--- src/rtl/sy_l2_cache_victim_ctrl.sv ---
// L2 replacement controller: forwards hit updates to the tree-PLRU array and, on a miss,
// looks up the PLRU, picks a victim way (invalid way first), hands it to refill, then marks it MRU.
module sy_l2_cache_victim_ctrl #(
  parameter  int unsigned SET_WTH = 6,
  parameter  int unsigned WAY_NUM = 4,
  localparam int unsigned WAY_WTH = (WAY_NUM > 1) ? $clog2(WAY_NUM) : 1
) (
  input  logic               clk_i,
  input  logic               rst_i,
  input  logic               req_vld_i,
  output logic               req_rdy_o,
  input  logic [SET_WTH-1:0] req_set_i,
  input  logic               req_hit_i,
  input  logic [WAY_WTH-1:0] req_hit_way_i,
  input  logic [WAY_NUM-1:0] req_way_vld_i,
  input  logic [WAY_NUM-1:0] req_way_dirty_i,
  output logic [SET_WTH-1:0] lookup_lru_set_o,
  input  logic [WAY_WTH-1:0] lookup_lru_way_i,
  output logic               update_lru_o,
  output logic [SET_WTH-1:0] update_lru_set_o,
  output logic [WAY_WTH-1:0] update_lru_way_o,
  output logic               vict_vld_o,
  input  logic               vict_rdy_i,
  output logic [SET_WTH-1:0] vict_set_o,
  output logic [WAY_WTH-1:0] vict_way_o,
  output logic               vict_dirty_o,
  output logic               vict_from_lru_o,
  input  logic               refill_done_i,
  output logic [31:0]        hit_cnt_o,
  output logic [31:0]        miss_cnt_o
);

  localparam logic [31:0] CNT_MAX = 32'hFFFF_FFFF;

  typedef enum logic [2:0] {IDLE, LOOKUP, SEL, VICT, REFILL} state_t;

  state_t               state_q, state_d;
  logic [SET_WTH-1:0]   set_q, set_d;
  logic [WAY_NUM-1:0]   vld_q, vld_d;
  logic [WAY_NUM-1:0]   dirty_q, dirty_d;

  logic                 req_rdy_d;
  logic [SET_WTH-1:0]   lookup_set_d;
  logic                 upd_d;
  logic [SET_WTH-1:0]   upd_set_d;
  logic [WAY_WTH-1:0]   upd_way_d;
  logic                 vict_vld_d;
  logic [SET_WTH-1:0]   vict_set_d;
  logic [WAY_WTH-1:0]   vict_way_d;
  logic                 vict_dirty_d;
  logic                 vict_from_lru_d;
  logic [31:0]          hit_cnt_d;
  logic [31:0]          miss_cnt_d;

  logic                 accept;
  logic                 any_inv;
  logic [WAY_WTH-1:0]   lowest_inv;
  logic [WAY_WTH-1:0]   victim;
  logic                 victim_dirty;

  assign accept = req_vld_i & req_rdy_o;

  // Victim choice: lowest-index invalid way beats the PLRU suggestion.
  always_comb begin
    any_inv    = 1'b0;
    lowest_inv = '0;
    for (int i = WAY_NUM - 1; i >= 0; i--) begin
      if (!vld_q[i]) begin
        any_inv    = 1'b1;
        lowest_inv = WAY_WTH'(i);
      end
    end
    if (WAY_NUM == 1) begin
      victim = '0;
    end else begin
      victim = any_inv ? lowest_inv : lookup_lru_way_i;
    end
    victim_dirty = vld_q[victim] & dirty_q[victim];
  end

  // Next-state and next-output logic.
  always_comb begin
    state_d         = state_q;
    set_d           = set_q;
    vld_d           = vld_q;
    dirty_d         = dirty_q;
    upd_d           = 1'b0;
    upd_set_d       = '0;
    upd_way_d       = '0;
    vict_vld_d      = vict_vld_o;
    vict_set_d      = vict_set_o;
    vict_way_d      = vict_way_o;
    vict_dirty_d    = vict_dirty_o;
    vict_from_lru_d = vict_from_lru_o;
    hit_cnt_d       = hit_cnt_o;
    miss_cnt_d      = miss_cnt_o;

    case (state_q)
      IDLE: begin
        if (accept) begin
          if (req_hit_i) begin
            upd_d     = 1'b1;
            upd_set_d = req_set_i;
            upd_way_d = req_hit_way_i;
            hit_cnt_d = (hit_cnt_o == CNT_MAX) ? CNT_MAX : hit_cnt_o + 32'd1;
          end else begin
            set_d      = req_set_i;
            vld_d      = req_way_vld_i;
            dirty_d    = req_way_dirty_i;
            miss_cnt_d = (miss_cnt_o == CNT_MAX) ? CNT_MAX : miss_cnt_o + 32'd1;
            state_d    = LOOKUP;
          end
        end
      end
      LOOKUP: state_d = SEL;
      SEL: begin
        vict_vld_d      = 1'b1;
        vict_set_d      = set_q;
        vict_way_d      = victim;
        vict_dirty_d    = victim_dirty;
        vict_from_lru_d = !any_inv;
        state_d         = VICT;
      end
      VICT: begin
        if (vict_rdy_i) begin
          vict_vld_d = 1'b0;
          state_d    = REFILL;
        end
      end
      REFILL: begin
        if (refill_done_i) begin
          upd_d     = 1'b1;
          upd_set_d = set_q;
          upd_way_d = vict_way_o;
          state_d   = IDLE;
        end
      end
      default: state_d = IDLE;
    endcase

    req_rdy_d    = (state_d == IDLE);
    lookup_set_d = (state_d == IDLE) ? '0 : set_d;
  end

  // State and registered outputs.
  always_ff @(posedge clk_i) begin
    if (rst_i) begin
      state_q          <= IDLE;
      set_q            <= '0;
      vld_q            <= '0;
      dirty_q          <= '0;
      req_rdy_o        <= 1'b1;
      lookup_lru_set_o <= '0;
      update_lru_o     <= 1'b0;
      update_lru_set_o <= '0;
      update_lru_way_o <= '0;
      vict_vld_o       <= 1'b0;
      vict_set_o       <= '0;
      vict_way_o       <= '0;
      vict_dirty_o     <= 1'b0;
      vict_from_lru_o  <= 1'b0;
      hit_cnt_o        <= '0;
      miss_cnt_o       <= '0;
    end else begin
      state_q          <= state_d;
      set_q            <= set_d;
      vld_q            <= vld_d;
      dirty_q          <= dirty_d;
      req_rdy_o        <= req_rdy_d;
      lookup_lru_set_o <= lookup_set_d;
      update_lru_o     <= upd_d;
      update_lru_set_o <= upd_set_d;
      update_lru_way_o <= upd_way_d;
      vict_vld_o       <= vict_vld_d;
      vict_set_o       <= vict_set_d;
      vict_way_o       <= vict_way_d;
      vict_dirty_o     <= vict_dirty_d;
      vict_from_lru_o  <= vict_from_lru_d;
      hit_cnt_o        <= hit_cnt_d;
      miss_cnt_o       <= miss_cnt_d;
    end
  end

endmodule
--- config.mk ---
export PLATFORM = ihp-sg13g2
export DESIGN_NAME = sy_l2_cache_victim_ctrl
export DESIGN_NICKNAME = d
export VERILOG_FILES = /design/src/rtl/sy_l2_cache_victim_ctrl.sv
export SDC_FILE = /design/constraint.sdc
export NUM_CORES = 1
export LEC_CHECK = 0
export ABC_AREA = 1
export BUFFER_PORTS_ARGS = -buffer_cell sg13g2_buf_1
export CAP_MARGIN = 40
export CORE_ASPECT_RATIO = 0.5
export CORE_UTILIZATION = 59
export CTS_CLUSTER_SIZE = 6
export DETAILED_ROUTE_END_ITERATION = 10
export PLACE_DENSITY_LB_ADDON = 0.15
export SLEW_MARGIN = 20
export SYNTH_ARGS = -nofsm -noshare
export SYNTH_HDL_FRONTEND = slang
export SYNTH_SLANG_ARGS = --single-unit
--- constraint.sdc ---
create_clock -name clk_i -period 8 [get_ports clk_i]
set_clock_uncertainty 0.05 [all_clocks]
set_input_delay 2 -clock clk_i [delete_from_list [all_inputs] [get_ports clk_i]]
set_output_delay 2 -clock clk_i [all_outputs]
set_load 0.02 [all_outputs]
# After elaboration in Yosys (flattened, before gate mapping)

Cells that the tools add are included.
W data, S select, Z words.

Bits in registers: 108
Bits of input ports: 24
Output and inout port bits: 91
Word-level logic and storage cells: 74

Add/sub/neg operators: 2
$lt $le $gt $ge: 1
Equal/unequal tests: 7
Multiplexer cells: 37
Bitwise operators: 3
Reductions and logical operators: 8

Operators by type and width:

| cell                    | count |
|---|---|
| $add A32 B1 Y32 const B | 2 |
| $eq A32 B32 Y1 const B  | 2 |
| $mux W32                | 2 |
| $mux W6                 | 6 |
| $mux W2                 | 8 |
| $pmux W3 S5             | 1 |
| $mux W3                 | 4 |
| $pmux W6 S2             | 1 |
| $mux W1                 | 10 |
| $eq A3 B2 Y1 const B    | 2 |
| $logic_not A3 Y1        | 2 |
| $reduce_and A3 Y1       | 2 |
| $bmux W1 S2             | 2 |
| $pmux W1 S2             | 2 |
| $pmux W2 S2             | 1 |
| $eq A3 B1 Y1 const B    | 1 |
| $eq A3 B3 Y1 const B    | 1 |
| $lt A2 B3 Y1 const B    | 1 |
| $and A1 B1 Y1           | 2 |
| $ne A2 B2 Y1 const B    | 1 |
| $reduce_and A2 Y1       | 1 |
| $reduce_bool A2 Y1      | 1 |
| $reduce_or A2 Y1        | 1 |
| $logic_not A1 Y1        | 1 |
| $not A1 Y1              | 1 |

# Logic depth before layout (Yosys ltp)

Gate-level depths: netlist (run 1).

Word-level depth: 8
Gate-level depth with buffers: 21
Depth with buffers taken out: 20

# Least setup slack after synthesis (run 1)

No wires, ideal clock.

Path kind: input to register
Start: input req_vld_i
End: register miss_cnt_o[10]
Library setup time: 0.128 ns
Arrival: 3.909 ns
Required time: 7.822 ns
Setup slack: 3.913 ns
Stages: 20
Path buffers: 2
Cells stage by stage: nand2_1 nor2b_2 nand2_1 nor2_2 buf_8 nand2_2 nor3_2 nand3_1 nor2b_2 nand3_1 inv_1 nand2_2 nor2_2 nand4_1 nor3_2 inv_1 nor2b_2 nand2_2 buf_8 a21oi_2

Word-level cells in the longest chain between the ends: 2

RTL lines:

| item                               | RTL line | RTL |
|---|---|---|
| start, declared                    | 10       | `input logic req_vld_i,` |
| $and A1 B1 Y1                      | 61       | `assign accept = req_vld_i & req_rdy_o;` |
| $reduce_and A3 Y1 (no source line) | --       |  |
| end signal, assigned               | 180      | `miss_cnt_o <= miss_cnt_d;` |
| end, declared                      | 30       | `output logic [31:0] miss_cnt_o` |

Every way passes these cells.
A chain may end at the register's enable or synchronous reset.

# Worst setup path after layout (run 1)

Start: input req_vld_i
End: register hit_cnt_o[13]

Word-level cells in the longest chain between the ends: 2

RTL lines:

| item                               | RTL line | RTL |
|---|---|---|
| $and A1 B1 Y1                      | 61       |  |
| $reduce_and A3 Y1 (no source line) | --       |  |
| end signal, assigned               | 179      | `hit_cnt_o <= hit_cnt_d;` |
| end, declared                      | 29       | `output logic [31:0] hit_cnt_o,` |

Every way passes these cells.

==> results of run 1 <==
## cell families after synthesis
family,after synthesis,share of synthesized area (%)
other,1,0.0759
and+or+nand+nor,172,15.6
xor gates and xnor gates,31,4.71
AOI/OAI and AO/OA,150,17.0
buffers and inverters,103,7.18
DFF,108,55.4
## worst max path at each step
| stage | startpoint | endpoint | slack (ps) | depth (start not counted) |
|---|---|---|---|---|
| floorplan | req_vld_i | miss_cnt_o[10] | 3910 | 20 |
| global placement | req_vld_i | hit_cnt_o[13] | 3430 | 17 |
| detailed placement | req_vld_i | hit_cnt_o[13] | 3260 | 17 |
| CTS | req_vld_i | hit_cnt_o[13] | 3540 | 17 |
| global route | req_vld_i | hit_cnt_o[13] | 3210 | 17 |
| finish | req_vld_i | hit_cnt_o[13] | 3490 | 17 |
## sequential cells by signal, indices dropped and copies added (netlist names), 2 cells and up
register / cells
lookup_lru_set_o: 6
hit_cnt_o: 32
vld_q: 4
update_lru_set_o: 6
state_q: 3
vict_set_o: 6
miss_cnt_o: 32
vict_way_o: 2
dirty_q: 4
set_q: 6
update_lru_way_o: 2
## power by group
group          switching (mW)  total (mW)  internal, mW
registers             0.00765       0.764         0.756
logic                  0.0464      0.0640        0.0176
clock network           0.149       0.450         0.301
## layout make-up
type,instances,area [µm²]
clock inverter,4,21.8
timing repair buffer,140,1020
multi-input combinational,353,3570
tie,108,784
fill,676,3730
clock buffer,17,749
inverter,81,445
sequential,108,5290
## through the flow
stage / setup slack, ps / cells / hold slack, ps
floorplan: 3910 / 672 / 220
detailed placement: 3260 / 790 / 246
global route: 3210 / 811 / 275
finish: 3490 / 811 / 252
global placement: 3430 / 790 / 239
CTS: 3540 / 811 / 255
## metal layers
metal	wire length, µm	up-vias	global-route usage [%]
Metal5	0	-	0
Metal4	260	0	0
Metal3	6990	57	13.1
Metal2	10300	1864	24.0
Metal1	-	2332	-
## critical path, stage by stage
cell,delay [ps]
buf_1,50
nand2_1,50
nor2b_2,70
nand4_1,210
nor3_2,190
nand4_1,280
nor3_2,200
nand4_1,260
nor3_2,150
nand4_1,250
nor3_2,190
nand2_2,90
inv_2,50
nand2_2,50
buf_1,180
buf_1,240
a21oi_2,100
## cells in the final DEF (no fill, tap or decap), types with 16 or more instances in the layout
cell / instances
dfrbpq_1: 108
a21oi_2: 40
nand2_1: 43
a21oi_1: 55
buf_1: 140
nor2_1: 54
buf_16: 16
o21ai_1: 38
tiehi: 108
inv_1: 83
xnor2_1: 28
==> impl_metrics.json, run 1 <==
{
  "clkTransAtPathRegs_ps": 30,
  "totalPowerFinal_mw": 1.28,
  "whs_endpoint": "vict_set_o[0]",
  "crit_type": "in2reg",
  "hold_class": "reg2reg",
  "max_freq_mhz": 222,
  "dp.final_hpwl_mm": 14.1,
  "remaining_drc_errors": 0,
  "finalSetupTns_ps": 0,
  "synthFlopType": "dfrbpq_1",
  "first_global_vias": 4335,
  "synth_top_area_cell": "dfrbpq_1",
  "netlist.area_leader.share_pct": 55.4,
  "routed_wl_mm": 17.5,
  "yosysMostFrequentCell": "dfrbpq_1",
  "hp-start": "set_q[0]",
  "synth_cell_types": 29,
  "final_area_mm2": 0.0119,
  "die_w_um": 215,
  "rsz0062_at_grt": "false",
  "cts_buffers": 17,
  "grt.total_usage_pct": 8.98,
  "dpl_cell_area_mm2": 0.0111,
  "cts_buffer_depth": 2,
  "yosys-top-cells-area": "dfrbpq_1, a21oi_2, a21oi_1",
  "fp.coreArea_mm2": 0.0156,
  "num_antenna_cells": 0,
  "grt_overflow": 0,
  "maxCapViolCount": 0,
  "clock-sinks": 108,
  "period_share_pct": 56.3,
  "post-cts-setup-buffer-count": 0,
  "clock-root-buffer": "buf_8",
  "rr_startpoint": "state_q[0]",
  "grt_pass1_wl_mm": 28.1,
  "violations": "fanout limit",
  "portBuffers": 114,
  "netlist_top_cells_count": "dfrbpq_1, inv_1, a21oi_1",
  "cp.required_ps": 8120,
  "period_minus_slack_ps": 4510,
  "p_leak_nw": 299,
  "ys_seq_elements": 108,
  "drt.antenna.violating_nets": 0,
  "grt_max_degree": 17,
  "status": "finished with violations",
  "num_rows": 23,
  "r2r-end": "hit_cnt_o[13]",
  "vias_per_cell": 5.24,
  "worstMarginPinSlew_ps": 406,
  "start_util_pct": 61.2,
  "hold_buffers": 0,
  "ios": 115,
  "drive_above_1_share_pct": 9.37,
  "end_kind": "flip-flop",
  "dr_total_vias": 4253,
  "area_growth_syn_to_layout_pct": 24.3,
  "seq_area_frac_synth_pct": 55.4,
  "r2r_slack_ps": 4960,
  "die_h_um": 125,
  "clk_latency_ps": 300,
  "arrival_ps": 4620,
  "synthCells": 565,
  "place_congestion": 0.510,
  "first_pass_iters": 4,
  "htreeDepth": 4,
  "nNetsFinal": 833,
  "p_per_area_mw_per_mm2": 108,
  "wl_per_cell_um": 21.6,
  "hold_viol_final": 0,
  "hold_depth": 2,
  "path_max_fanout": 8,
  "synth_area_mm2": 0.00956,
  "worst_ir_drop_vdd_mv": 1.90,
  "cp-start-kind": "input port",
  "cts_resized": 0,
  "report.final.slew_viol_count": 0,
  "drv_fanout": 1,
  "yosys_warnings": 1,
  "reg2reg_depth": 15,
  "synth_area_per_cell_um2": 16.9,
  "final-setup-viol-count": 0,
  "taps": 0,
  "fin_util_pct": 76.1,
  "die_area_mm2": 0.0269,
  "slew_headroom_pct": 83.8,
  "drt_iter0_drc": 215,
  "antenna_found_initial": 0,
  "cts_tree": "done"
}
Power figures use the tool's default switching activity.
==> run 2, diff against run 1 <==
Settings changed: CORE_UTILIZATION 59 to 55.
Clock period 8 ns to 4.4 ns, I/O delays scaled along.
==> run 2 against run 1 <==
Against the previous run: the flow still finishes with violations (fanout limit); critical path depth grew 3; register-to-register slack worse by 3500 ps; count of clock-buffer cells in the layout stayed put; first-iteration DRC count is 11% lower; final cell count rose by 0.12%; sequential cell count unchanged; sequential power rose by 82%; utilization down 5.6 points; global-route usage decreased by 0.54 points; worst hold slack got worse by 6.3 ps; clock power is 83% higher; via count is 0.87% lower; critical endpoint is now miss_cnt_o[7]; largest power group unchanged.
==> impl_metrics.json, run 2 (synthesized netlist as in run 1, its figures left out) <==
{
  "die_w_um": 221,
  "htreeDepth": 4,
  "fp.coreArea_mm2": 0.0169,
  "reg_top3": "hit_cnt_o (32), miss_cnt_o (32)",
  "end_kind": "flip-flop",
  "clock-root-buffer": "buf_8",
  "grt.total_usage_pct": 8.44,
  "cp-start-kind": "input port",
  "dp.final_hpwl_mm": 14.0,
  "drv_fanout": 1,
  "rsz0062_at_grt": "false",
  "report.final.slew_viol_count": 0,
  "portBuffers": 114,
  "critical_path.cell_chain": "buf_1 > nand2_1 > nor2b_2 > nand2_1 > nor2_2 > nand2_2 > nor3_2 > nand3_1 > nor2b_2 > nand3_1 > inv_1 > nand2_2 > nor2_2 > nand4_1 > nor3_2 > inv_1 > nor2b_2 > nand2_2 > buf_1 > a21oi_2",
  "remaining_drc_errors": 0,
  "drt.antenna.violating_nets": 0,
  "ios": 115,
  "clock-sinks": 108,
  "p_per_area_mw_per_mm2": 196,
  "path_max_fanout": 8,
  "dr_wl_metal3_mm": 6.85,
  "slew_headroom_pct": 81.8,
  "fin_hold_ws_ps": 246,
  "final-setup-viol-count": 0,
  "worstMarginPinSlew_ps": 457,
  "antenna_found_initial": 0,
  "first_global_vias": 4363,
  "cts_tree": "done",
  "clk_latency_ps": 300,
  "grt_max_degree": 17,
  "taps": 0,
  "grt_pass1_wl_mm": 27.8,
  "drive_above_1_share_pct": 9.36,
  "wl_metal2_mm": 10.3,
  "final_cell_mix": "buf_1, dfrbpq_1, tiehi",
  "start_util_pct": 56.7,
  "place_congestion": 0.509,
  "layout_commonest_cell": "buf_1",
  "num_rows": 24,
  "wl_per_cell_um": 21.5,
  "num_antenna_cells": 0,
  "drt_iter0_drc": 191,
  "setup_ws_ps": 889,
  "cp.required_ps": 4520,
  "slowest_stage": "buf_1",
  "nNetsFinal": 834,
  "layoutNonFillerInstCount": 812,
  "place_inst": 791,
  "status": "finished with violations",
  "dr_total_vias": 4216,
  "post-cts-setup-buffer-count": 0,
  "period_minus_slack_ps": 3510,
  "max_freq_mhz": 285,
  "p_leak_nw": 374,
  "routed_wl_mm": 17.4,
  "violations": "fanout limit",
  "clkTransAtPathRegs_ps": 30,
  "dp_slack_ps": 596,
  "cts_resized": 0,
  "hold_class": "reg2reg",
  "die_area_mm2": 0.0284,
  "first_pass_iters": 4,
  "grt_overflow": 0,
  "maxCapViolCount": 0,
  "hold_buffers": 0,
  "hold_viol_final": 0,
  "slowest_delay_ps": 240,
  "worst_ir_drop_vdd_mv": 5.74,
  "cts_buffer_depth": 2,
  "cts_buffers": 17,
  "finalSetupTns_ps": 0,
  "die_h_um": 128,
  "period_share_pct": 79.8,
  "area_growth_syn_to_layout_pct": 24.4,
  "route.metal4.wl_um": 282,
  "vias_per_cell": 5.19,
  "arrival_ps": 3630,
  "crit_type": "in2reg"
}
==> run 2: area by class of cell <==
type                       count  area [µm²]
clock inverter                 4        21.8
tie                          108         784
multi-input combinational    353        3570
clock buffer                  17         749
inverter                      81         445
timing repair buffer         141        1020
fill                         792        4970
sequential                   108        5290
==> run 2: worst paths after layout <==
check / startpoint / endpoint / slack (ps) / cells past startpoint
setup / recovery: req_vld_i / miss_cnt_o[7] / 890 / 20
hold / removal: dirty_q[2] / dirty_q[2] / 250 / 2
setup reg to reg: state_q[0] / miss_cnt_o[7] / 1500 / 18
hold reg to reg: dirty_q[2] / dirty_q[2] / 250 / 2
==> run 2: where the power goes <==
group,internal (mW),switching (mW)
sequential,1.38,0.0133
combinational,0.0321,0.0844
clock,0.547,0.277
==> run 2: worst max-delay path: cells and delay by family <==
kind,cells,cell delay (ps)
buffers and inverters,4,430
AND/OR/NAND/NOR,15,1990
AO/OA/AOI/OAI,1,90
==> run 2: metal layers <==
metal   track usage, %  part of all wire [%]
Metal5               0                 0.080
Metal4           0.306                   1.6
Metal3            12.2                    39
Metal2            22.6                    59
==> run 2: stage by stage <==
step,total power [mW],utilization [%],instance area [µm²]
after floorplan,1.48,-,10300
after detailed placement,1.52,66.0,11100
after CTS,2.35,70.5,11900
after global placement,1.51,66.0,11100
final,2.33,70.5,11900
after global routing,2.40,70.5,11900
==> run 3, diff against run 2 <==
Settings changed: CORE_UTILIZATION 55 to 50.
Clock period 4.4 ns to 2.8 ns, I/O delays scaled along.
==> run 3 against run 2 <==
Against the previous run: the flow still finishes with violations (fanout limit); routed wire length increased by 0.16%; first-iteration DRC count increased by 36%; register-to-register slack got worse by 970 ps; sequential cell count unchanged; power increased by 57%; utilization decreased by 5.3 points; non-clock buffer count increased by 15; clock power increased by 58%; sequential power increased by 57%; worst hold slack got worse by 3.5 ps; final cell count increased by 1.8%; critical path type unchanged; largest cell class unchanged; largest power group unchanged.
==> impl_metrics.json, run 3 (synthesized netlist as in run 1, its figures left out) <==
{
  "portBuffers": 114,
  "num_antenna_cells": 0,
  "cp-start-kind": "input port",
  "remaining_drc_errors": 0,
  "rsz0062_at_grt": "false",
  "r2r_slack_ps": 530,
  "drive_above_1_share_pct": 9.92,
  "taps": 0,
  "hold_depth": 2,
  "grt_overflow": 0,
  "final-setup-viol-count": 0,
  "clk_latency_ps": 300,
  "layout_commonest_cell": "buf_1",
  "max_freq_mhz": 402,
  "setup.worst_path.end": "miss_cnt_o[15]",
  "grt_pass1_wl_mm": 27.9,
  "fp.coreArea_mm2": 0.0184,
  "routed_wl_mm": 17.5,
  "die_h_um": 133,
  "arrival_ps": 2610,
  "area_growth_syn_to_layout_pct": 25.7,
  "place_congestion": 0.519,
  "slew_headroom_pct": 78.7,
  "finalSetupTns_ps": 0,
  "multi_input_area_mm2": 0.00357,
  "status": "finished with violations",
  "grt.total_usage_pct": 7.75,
  "p_per_area_mw_per_mm2": 305,
  "vias_per_cell": 5.06,
  "period_minus_slack_ps": 2490,
  "num_rows": 25,
  "first_pass_iters": 4,
  "reg_top3": "hit_cnt_o (32), miss_cnt_o (32)",
  "dp_slack_ps": 21.4,
  "clock-sinks": 108,
  "hold_viol_final": 0,
  "hold_class": "reg2reg",
  "dp.final_hpwl_mm": 14.1,
  "cts_buffer_depth": 2,
  "r2r-end": "miss_cnt_o[15]",
  "final_cell_mix": "buf_1, dfrbpq_1, tiehi",
  "cp.required_ps": 2920,
  "crit_type": "in2reg",
  "antenna_found_initial": 0,
  "worstMarginPinSlew_ps": 534,
  "fillers": 958,
  "reg2reg_depth": 19,
  "drv_fanout": 1,
  "cts_tree": "done",
  "period_share_pct": 88.9,
  "wl_per_cell_um": 21.1,
  "area.sequential_mm2": 0.00529,
  "cts_resized": 0,
  "cp-startpoint": "req_vld_i",
  "clock-root-buffer": "buf_8",
  "clkTransAtPathRegs_ps": 30,
  "setup_ws_ps": 311,
  "maxCapViolCount": 0,
  "drt_iter0_drc": 260,
  "path_max_fanout": 8,
  "rr_startpoint": "state_q[2]",
  "grt_max_degree": 17,
  "violations": "fanout limit",
  "worst_ir_drop_vdd_mv": 6.13,
  "ios": 115,
  "die_area_mm2": 0.0306,
  "report.final.slew_viol_count": 0,
  "first_global_vias": 4350,
  "htreeDepth": 4,
  "hold_buffers": 0,
  "post-cts-setup-buffer-count": 0,
  "dr_total_vias": 4185,
  "drt.antenna.violating_nets": 0,
  "nNetsFinal": 849,
  "die_w_um": 231,
  "cts_buffers": 17,
  "end_kind": "flip-flop",
  "start_util_pct": 51.9,
  "p_leak_nw": 455
}
## run 3: routing by layer
layer / wire length, µm / track usage (%) / vias to the layer above
Metal2: 10300 / 21.1 / 1770
Metal5: 0 / 0 / -
Metal3: 6890 / 11.2 / 51
Metal1: - / - / 2364
Metal4: 243 / 0 / 0
## run 3: how the worst min path moves through the flow
stage	startpoint	endpoint
after detailed placement	dirty_q[0]	dirty_q[0]
after floorplan	dirty_q[0]	dirty_q[0]
after global routing	dirty_q[0]	dirty_q[0]
final	dirty_q[0]	dirty_q[0]
after CTS	dirty_q[0]	dirty_q[0]
after global placement	dirty_q[2]	dirty_q[2]
## run 3: per-stage QoR
step / power (mW) / hold WS (ps) / instances / cell area, µm² / utilization, %
after floorplan: 2.32 / 220 / 672 / 10300 / -
after global placement: 2.38 / 233 / 806 / 11200 / 61.1
after detailed placement: 2.38 / 237 / 806 / 11200 / 61.1
after CTS: 3.69 / 247 / 827 / 12000 / 65.3
after global routing: 3.77 / 263 / 827 / 12000 / 65.3
final: 3.66 / 242 / 827 / 12000 / 65.3
## run 3: worst max-delay path, cell delays in order
cell	delay (ps)
buf_1	50
nand2_1	70
nor2b_2	70
nand2_1	70
nor2_2	100
nand2_2	70
nor3_2	100
nand3_1	120
nor2b_2	80
nand3_1	100
inv_1	60
nand2_2	60
nor2_2	60
nand4_1	170
nor3_2	120
inv_1	60
nor2b_2	100
nand2_2	180
buf_2	190
a21oi_1	80
## run 3: cell type report
type / count / area share [%]
multi-input combinational: 353 / 29.7
inverter: 81 / 3.70
clock inverter: 4 / 0.181
sequential: 108 / 44.0
clock buffer: 17 / 6.24
tie: 108 / 6.52
timing repair buffer: 156 / 9.60
## run 3: power by group
group / total [mW] / switching, mW / internal [mW]
clock: 1.30 / 0.437 / 0.859
sequential: 2.18 / 0.0210 / 2.16
combinational: 0.183 / 0.133 / 0.0508
total: 3.66 / 0.591 / 3.07
